<file path="config.mk">
export PLATFORM = asap7
export DESIGN_NAME = fir_tap_sequencer
export DESIGN_NICKNAME = d
export VERILOG_FILES = /design/src/rtl/fir_pkg.sv /design/src/rtl/fir_sample_buffer.sv /design/src/rtl/fir_tap_sequencer.sv
export SDC_FILE = /design/constraint.sdc
export NUM_CORES = 2
export LEC_CHECK = 0
export BUFFER_PORTS_ARGS = -buffer_cell BUFx2_ASAP7_75t_R
export CAP_MARGIN = 20
export CORE_ASPECT_RATIO = 1.2
export CORE_UTILIZATION = 42
export CORNER = WC
export DETAILED_ROUTE_END_ITERATION = 6
export HOLD_SLACK_MARGIN = 15.0
export PLACE_DENSITY = 0.65
export SYNTH_ARGS = -nofsm -noshare
export SYNTH_HDL_FRONTEND = slang
export SYNTH_HIERARCHICAL = 1
export SYNTH_MINIMUM_KEEP_SIZE = 0
export SYNTH_SLANG_ARGS = --single-unit
</file>
<file path="constraint.sdc">
# times in ps, capacitances in fF
create_clock -name clk -period 790 [get_ports clk]
set_input_delay 0 -clock clk [delete_from_list [all_inputs] [get_ports clk]]
set_output_delay 0 -clock clk [all_outputs]
set_load 0.5 [all_outputs]
</file>
<file path="src/rtl/fir_pkg.sv">
// Shared types and helpers for the FIR tap sequencer.
package fir_pkg;

  typedef enum logic {
    IDLE = 1'b0,
    RUN  = 1'b1
  } seq_state_t;

  // Index width for a table of n entries, never less than one bit.
  function automatic int unsigned tap_idx_bits(input int unsigned n);
    return (n <= 2) ? 1 : $clog2(n);
  endfunction

  // (a - b) mod n for operands already in 0..n-1; no power-of-two assumption.
  function automatic int unsigned wrap_sub(input int unsigned a, input int unsigned b,
                                           input int unsigned n);
    return (a >= b) ? (a - b) : (a + n - b);
  endfunction

endpackage

</file>
<file path="src/rtl/fir_sample_buffer.sv">
// Circular delay-line storage: one write port, one combinational read port.
module fir_sample_buffer
  import fir_pkg::*;
#(
  parameter int unsigned DEPTH = 64,
  parameter int unsigned WIDTH = 16,
  parameter int unsigned IW    = 6
) (
  input  logic             clk,
  input  logic             rst_n,
  input  logic             wr_en,
  input  logic [IW-1:0]    wr_idx,
  input  logic [WIDTH-1:0] wr_data,
  input  logic [IW-1:0]    rd_idx,
  output logic [WIDTH-1:0] rd_data
);

  logic [WIDTH-1:0] mem_q [DEPTH];
  logic [WIDTH-1:0] mem_d [DEPTH];

  always_comb begin
    mem_d = mem_q;
    if (wr_en) mem_d[wr_idx] = wr_data;
  end

  // Clearing on reset guarantees zero history for the first periods.
  always_ff @(posedge clk) begin
    if (!rst_n) mem_q <= '{default: '0};
    else        mem_q <= mem_d;
  end

  assign rd_data = mem_q[rd_idx];

endmodule

</file>
<file path="src/rtl/fir_tap_sequencer.sv">
// Accepts one sample per filter period and streams (sample, coeff) tap pairs
// to the serial MAC, with restart marker and MAC clock-enable.
module fir_tap_sequencer
  import fir_pkg::*;
#(
  parameter int unsigned FILTER_IN_BITS = 16,
  parameter int unsigned COEFF_BITS     = 16,
  parameter int unsigned NUMBER_OF_TAPS = 64
) (
  input  logic                                 clk,
  input  logic                                 rst_n,
  input  logic                                 clk_enable,
  input  logic                                 in_valid,
  output logic                                 in_ready,
  input  logic [FILTER_IN_BITS-1:0]            filter_in,
  input  logic [NUMBER_OF_TAPS*COEFF_BITS-1:0] coeffs,
  output logic [FILTER_IN_BITS-1:0]            delay_filter_in,
  output logic [COEFF_BITS-1:0]                coeff,
  output logic                                 phase_min,
  output logic                                 mac_enable,
  output logic                                 busy
);

  localparam int unsigned   IW   = tap_idx_bits(NUMBER_OF_TAPS);
  localparam logic [IW-1:0] LAST = IW'(NUMBER_OF_TAPS - 1);

  seq_state_t              state_q, state_d;
  logic [IW-1:0]           tap_cnt_q, tap_cnt_d;
  logic [IW-1:0]           wr_ptr_q, wr_ptr_d;
  logic [IW-1:0]           newest_q, newest_d;
  logic [FILTER_IN_BITS-1:0] dfi_q, dfi_d;
  logic [COEFF_BITS-1:0]   coeff_q, coeff_d;
  logic                    phase_min_q, phase_min_d;
  logic                    mac_enable_q, mac_enable_d;

  logic                    accept;
  logic [IW-1:0]           rd_idx;
  logic [FILTER_IN_BITS-1:0] rd_data;
  logic [COEFF_BITS-1:0]   coeff_tbl [NUMBER_OF_TAPS];

  for (genvar g = 0; g < NUMBER_OF_TAPS; g++) begin : g_coeff
    assign coeff_tbl[g] = coeffs[g*COEFF_BITS +: COEFF_BITS];
  end

  // Ready in IDLE, or on the last tap so the next period follows with no bubble.
  assign in_ready = rst_n & clk_enable &
                    ((state_q == IDLE) | ((state_q == RUN) & (tap_cnt_q == LAST)));
  assign accept   = in_valid & in_ready;

  assign rd_idx = IW'(wrap_sub(32'(newest_q), 32'(tap_cnt_q), NUMBER_OF_TAPS));

  fir_sample_buffer #(
    .DEPTH (NUMBER_OF_TAPS),
    .WIDTH (FILTER_IN_BITS),
    .IW    (IW)
  ) u_buf (
    .clk     (clk),
    .rst_n   (rst_n),
    .wr_en   (accept),
    .wr_idx  (wr_ptr_q),
    .wr_data (filter_in),
    .rd_idx  (rd_idx),
    .rd_data (rd_data)
  );

  always_comb begin
    state_d      = state_q;
    tap_cnt_d    = tap_cnt_q;
    wr_ptr_d     = wr_ptr_q;
    newest_d     = newest_q;
    dfi_d        = dfi_q;
    coeff_d      = coeff_q;
    phase_min_d  = phase_min_q;
    mac_enable_d = 1'b0;

    if (clk_enable) begin
      case (state_q)
        IDLE: begin
          dfi_d       = '0;
          coeff_d     = '0;
          phase_min_d = 1'b0;
        end
        RUN: begin
          dfi_d        = rd_data;
          coeff_d      = coeff_tbl[tap_cnt_q];
          phase_min_d  = (tap_cnt_q == '0);
          mac_enable_d = 1'b1;
          if (tap_cnt_q == LAST) begin
            state_d   = IDLE;
            tap_cnt_d = '0;
          end else begin
            tap_cnt_d = tap_cnt_q + IW'(1);
          end
        end
        default: state_d = IDLE;
      endcase

      // A new sample restarts the period; the write lands on the same edge.
      if (accept) begin
        newest_d  = wr_ptr_q;
        wr_ptr_d  = (wr_ptr_q == LAST) ? '0 : wr_ptr_q + IW'(1);
        tap_cnt_d = '0;
        state_d   = RUN;
      end
    end
  end

  always_ff @(posedge clk) begin
    if (!rst_n) begin
      state_q      <= IDLE;
      tap_cnt_q    <= '0;
      wr_ptr_q     <= '0;
      newest_q     <= '0;
      dfi_q        <= '0;
      coeff_q      <= '0;
      phase_min_q  <= 1'b0;
      mac_enable_q <= 1'b0;
    end else begin
      state_q      <= state_d;
      tap_cnt_q    <= tap_cnt_d;
      wr_ptr_q     <= wr_ptr_d;
      newest_q     <= newest_d;
      dfi_q        <= dfi_d;
      coeff_q      <= coeff_d;
      phase_min_q  <= phase_min_d;
      mac_enable_q <= mac_enable_d;
    end
  end

  assign delay_filter_in = dfi_q;
  assign coeff           = coeff_q;
  assign phase_min       = phase_min_q;
  assign mac_enable      = mac_enable_q;
  assign busy            = (state_q == RUN);

endmodule

</file>
After elaboration in Yosys (flattened, before gate mapping)
Cells that the tools add are included.

word-level totals
  input bits = 1,044
  logic and storage cells = 120
  bits in registers = 1,077

operators by class
  $add $sub $neg = 5
  equal/unequal tests = 2
  bitwise logic cells = 9
  magnitude comparators = 5
  reductions and logical operators = 6
  muxes and demuxes = 21

operators by type and width
  cell                                                        count
  bitwise mux 1024 bit                                        1
  binary-select mux 16 bit (select 6 bit)                     2
  demux 16 bit (select 6 bit)                                 1
  two-way mux 16 bit                                          5
  case mux 16 bit (2 select lines)                            2
  two-way mux 6 bit                                           5
  >= comparator 7 bit, second input constant                  3
  inverter 6 -> 7 bit                                         3
  adder 6 x 1 -> 6 bit, second input constant                 3
  equality test 6 bit, second input constant                  2
  subtractor 6 bit                                            2
  less-than comparator 7 x 1 -> 1 bit, second input constant  1
  >= comparator 6 bit                                         1
  zero test 6 bit                                             1
  AND reduction 2 bit                                         3
  AND 1 bit                                                   4
  two-way mux 1 bit                                           4
  case mux 1 bit (2 select lines)                             1
  nonzero test 2 bit                                          1
  logical AND 1 bit                                           1
  inverter 1 bit                                              1
  bitwise OR 1 bit                                            1

Depth between registers and ports, before layout
  depth in word-level cells = 8
  mapped depth = 17

By module
The synthesis kept the hierarchy.

by module, submodules not included
  module             times used  cells an instance  area each (um^2)  seq. area each (um^2)
  fir_sample_buffer  1           6,679              795.718           298.598
  fir_tap_sequencer  1           2,295              210.127           15.455

Worst setup path before layout
No wires, ideal clock.

  path type = flip-flop to flip-flop
  start point = register tap_cnt_q[1]
  end point = register dfi_q[9], in the netlist delay_filter_in[9]
  library setup time = 8.5 ps
  stages on the path, launching flop included = 18
  arrival time = 829.1 ps
  path slack = -47.5 ps
  cell sequence = DFFHQNx1 > BUFx3 > INVx1 > BUFx2 > BUFx2 > FAx1 > XNOR2x2 > XNOR2x2 > AND2x2 > BUFx4f > BUFx2 > OA211x2 > AO21x1 > OR4x1 > AO33x2 > AO21x1 > AO32x1 > BUFx2

between the ends
  longest elaborated chain between the ends = 7

ends and longest elaborated chain
  element                                                    RTL line                  text
  start, declared                                            fir_tap_sequencer.sv:28   logic [IW-1:0] tap_cnt_q, tap_cnt_d;
  start signal, assigned                                     fir_tap_sequencer.sv:120  tap_cnt_q <= tap_cnt_d;
  subtractor 6 bit or >= comparator 6 bit (tied branches)    fir_pkg.sv:17             return (a >= b) ? (a - b) : (a + n - b);
  two-way mux 6 bit (*)                                      fir_pkg.sv:17
  named net rd_idx[2]                                        fir_tap_sequencer.sv:37   logic [IW-1:0] rd_idx;
  inverter 6 -> 7 bit (implied by the code) (*)              fir_sample_buffer.sv:32   assign rd_data = mem_q[rd_idx];
  binary-select mux 16 bit (select 6 bit) (*)                fir_sample_buffer.sv:32
  two-way mux 16 bit (implied by the code) (*) (2 in a row)  fir_sample_buffer.sv:32
  named net rd_data[9]                                       fir_tap_sequencer.sv:38   logic [FILTER_IN_BITS-1:0] rd_data;
  case mux 16 bit (2 select lines) (*)                       fir_tap_sequencer.sv:77   case (state_q)
  end signal, assigned                                       fir_tap_sequencer.sv:123  dfi_q <= dfi_d;
  end, declared                                              fir_tap_sequencer.sv:31   logic [FILTER_IN_BITS-1:0] dfi_q, dfi_d;

Mark *: on every way through the listed nets, which the timed path passes. The rest lies on a longest branch. The select of a mux whose other input is x is not followed.
A chain may end at the register's enable or synchronous reset.

Worst setup path after layout
  start point = register tap_cnt_q[0]
  end point = register dfi_q[0], in the netlist delay_filter_in[0]

The elaborated chain is that of the path after synthesis.

==> results.md <==
- Status: complete, but fails checks
- Failing checks: slew limit, setup timing
- Wire per inst: 3.60 um
- Worst-margin pin slew: 337 ps
- Max transition margin: -5.18%
- Warnings from Yosys: 33
- Worst Hold Depth: 4
- Vias per cell: 8.78
- Leak pwr: 14200 nW
- Hold Path End: u_buf/mem_q[420]
- First-pass DRT Iterations: 5
- Cts bufs inserted: 60
- Via count: 80000
- Total power: 0.00296 W
- Endpoints failing setup: 1
- Htree depth: 2
- GP Congestion: 0.727
- Syn Inst Count: 8974
- Clock Tree Buf Depth: 3
- Post-synth ARST share: 0%
- Sequential area share after synthesis: 31.2%
- Rows: 198
- Synthesized area per cell: 0.112 um2
- Ratio of cells with drive above 1 in the final layout: 44.5%
- Antenna-violating nets left: 0
- Die height: 55.6 um
- Worst-Skew Late Latency: 140 ps
- Input/output buffers: 1079
- CTS tree: built
- Antenna diode instance count: 0
- CTS Sinks: 1077
- Largest net degree at the start of global routing: 134
- Levels on crit path: 14
- Synth area leaders: DFFHQNx1 31%, OA211x2 21%, BUFx2 13%
- Slowest-stage cell, CP: DFFHQNx3
- First-pass GRT wire length: 45000 um
- Design area: 0.00103 mm2
- DP HPWL: 23700 um
- Final worst slack: -1.85 ps
- Final hold violation count: 0
- Hold_sp: filter_in[4]
- Die X: 46.7 um
- Cell taking the most area after synthesis: DFFHQNx1
- Max-cap viol count: 0
- Most common cell in the netlist: BUFx2
- Final WL: 32800 um
- Post-synth cell types: 39
- Worst EP arrival: 914 ps
- Max Freq: 1.26 GHz
- Max incr delay on CP: 112 ps
- Worst EP required: 913 ps
- Crit start category: flip-flop
- DRC violations left: 0
- # Post-CTS Setup Buffers: 0
- Number of synthesized register bits: 1077
- Final net count: 9613
- Max Slew Vio Count: 36
- Post-synth top flop: DFFHQNx1
- Pwr/cell area: 2870 mW/mm2
- Worst r2r dst: delay_filter_in[0]
- Initial DRC Count: 2929
- Post-Syn Area: 0.00101 mm2
- Most used cell, CP: XNOR2x2
- Min-Delay Path Class: in2reg
- Period utilization: 100%
- Post-layout min period: 792 ps
- Core area: 0.00238 mm2
- VDD IR max: 0.00207 V
- Area after DPL: 981 um2
- Cells along the critical path: INVx8 > AND2x4 > FAx1 > XNOR2x2 > XNOR2x2 > NOR2x2 > BUFx10 > BUFx6f > BUFx2 > OA211x2 > OR4x1 > AND4x1 > AO21x1 > AO32x1
- Total grt overflow: 0
- Area growth, synth to finish: 2.36%
- Clock-pin slew on the worst setup and hold paths: 23 ps
- Critical path class: reg2reg
- Ports: 1080
- Vias in the first global route: 67900
- Crit. End Element: flip-flop
- Total GRT Usage: 14.2%
- Top post-synthesis cells by count: 1861 x BUFx2, 1840 x OA211x2, 1450 x NAND2x1
- Initial Util: 42.2%
- Critical Path Fanout Max: 39
- CTS root buf: BUFx16f
- Cells on worst reg2reg path: 14
- Synth top area share: 31.2%
- DIE AREA: 0.00260 mm2
- Post-Syn Nets: 10000
- R2r startpoint: tap_cnt_q[0]
- Skew final: 17.4 ps
- RSZ-0062 raised after global routing: yes
- Flop2flop setup slack: -2 ps
- CP top delay family: buffers and inverters
- CP bufs+invs: 4
-- report_power, final --
part | internal (W) | switching [W] | total (W) | leakage [nW]
logic | 0.000212 | 0.000244 | 0.000467 | 10800
registers | 0.00128 | 0.00000191 | 0.00128 | 2700
clock network | 0.000735 | 0.000473 | 0.00121 | 755
total | 0.00222 | 0.000719 | 0.00296 | 14200
-- metrics by stage --
stage          std cells  worst slack [ps]  hold WS, ps  TNS (ps)  utilization, %
2_1_floorplan       8974              3.35         10.4         0               -
6_report            9114             -1.85         31.1     -1.85            43.2
5_1_grt             9114             -14.2         23.6     -37.1            43.2
3_5_place_dp        8862              5.63         44.6         0            41.1
3_3_place_gp        8862            -0.691         43.4     -1.41            41.1
4_1_cts             9112            -0.635         15.2    -0.635            43.1
-- placed cells by master, fill, tap and decap left out, drive strengths merged, types with 18 or more instances in the layout --
cell	Yosys	routed
OA211	1840	1840
BUF	1945	1576
NAND2	1452	1452
DFFHQN	1077	1077
INV	942	949
AO21	786	786
AND2	186	186
OR3	139	139
NOR2	81	81
AND3	69	69
OR4	64	64
OA21	56	56
OR5	54	54
OR2	52	52
AO32	36	36
OA33	36	36
AOI21	25	25
AOI22	24	24
AO221	20	20
OAI21	18	18
-- final cells by class --
type	count	area (um2)
fill	11800	1350
multi-input combinational	5010	507
sequential	1077	314
timing repair buffer	1477	116
inverter	942	41.5
clock buffer	99	32.8
tap	496	14.5
clock inverter	13	2.87
-- worst max-delay path by stage --
stage | slack (ps) | endpoint | from
final | -2 | delay_filter_in[0] | tap_cnt_q[0]
after global routing | -14 | delay_filter_in[0] | tap_cnt_q[0]
after CTS | -0.6 | delay_filter_in[0] | tap_cnt_q[0]
after detailed placement | 6 | u_buf/mem_q[287] | tap_cnt_q[0]
after global placement | -0.7 | u_buf/mem_q[105] | tap_cnt_q[0]
after floorplan | 3 | delay_filter_in[9] | tap_cnt_q[0]
-- kinds of logic (layout without fill, tap and decap cells) --
kind of cell	Yosys count	in the layout	synth area share (%)
XOR/XNOR	11	11	0.177
adder cells (fa/ha/maj)	7	7	0.0986
AND/OR/NAND/NOR	2107	2107	18.6
buffers and inverters	2887	2531	18.4
AO/OA/AOI/OAI	2885	2885	31.5
flip-flops	1077	1077	31.2
-- flip-flops by register name (all words and copies together) (netlist names) --
name	flops
u_buf/mem_q	1024
coeff	16
busy	1
wr_ptr_q	6
mac_enable	1
delay_filter_in	16
tap_cnt_q	6
phase_min	1
newest_q	6
-- timing repair --
item | in CTS | in global routing
endpoints found under the hold margin | 516 | 0
pin swaps | 0 | 5
cloned | 0 | 0
endpoints found under the setup margin | 25 | 277
hold buffers | 138 | 0
-- worst register-to-register path, stage delays in order, from the launching register on --
cell and delay [ps]:
DFFHQNx3 112, INVx8 16, AND2x4 31, FAx1 41, XNOR2x2 69, XNOR2x2 61, NOR2x2 33, BUFx10 50
BUFx6f 80, BUFx2 49, OA211x2 65, OR4x1 59, AND4x1 38, AO21x1 33, AO32x1 45
-- per-layer routing --
| layer | global-route usage (%) | wire length (um) | vias to the layer above |
|---|---|---|---|
| M1 | - | - | 28800 |
| M2 | 31.3 | 11000 | 43500 |
| M3 | 29.2 | 15700 | 6668 |
| M4 | 4.92 | 4400 | 917 |
| M5 | 3.96 | 1600 | 16 |
| M6 | 0 | 2 | 10 |
| M7 | 0.150 | 44 | - |
No activity file was read; power rests on OpenSTA's default activity.
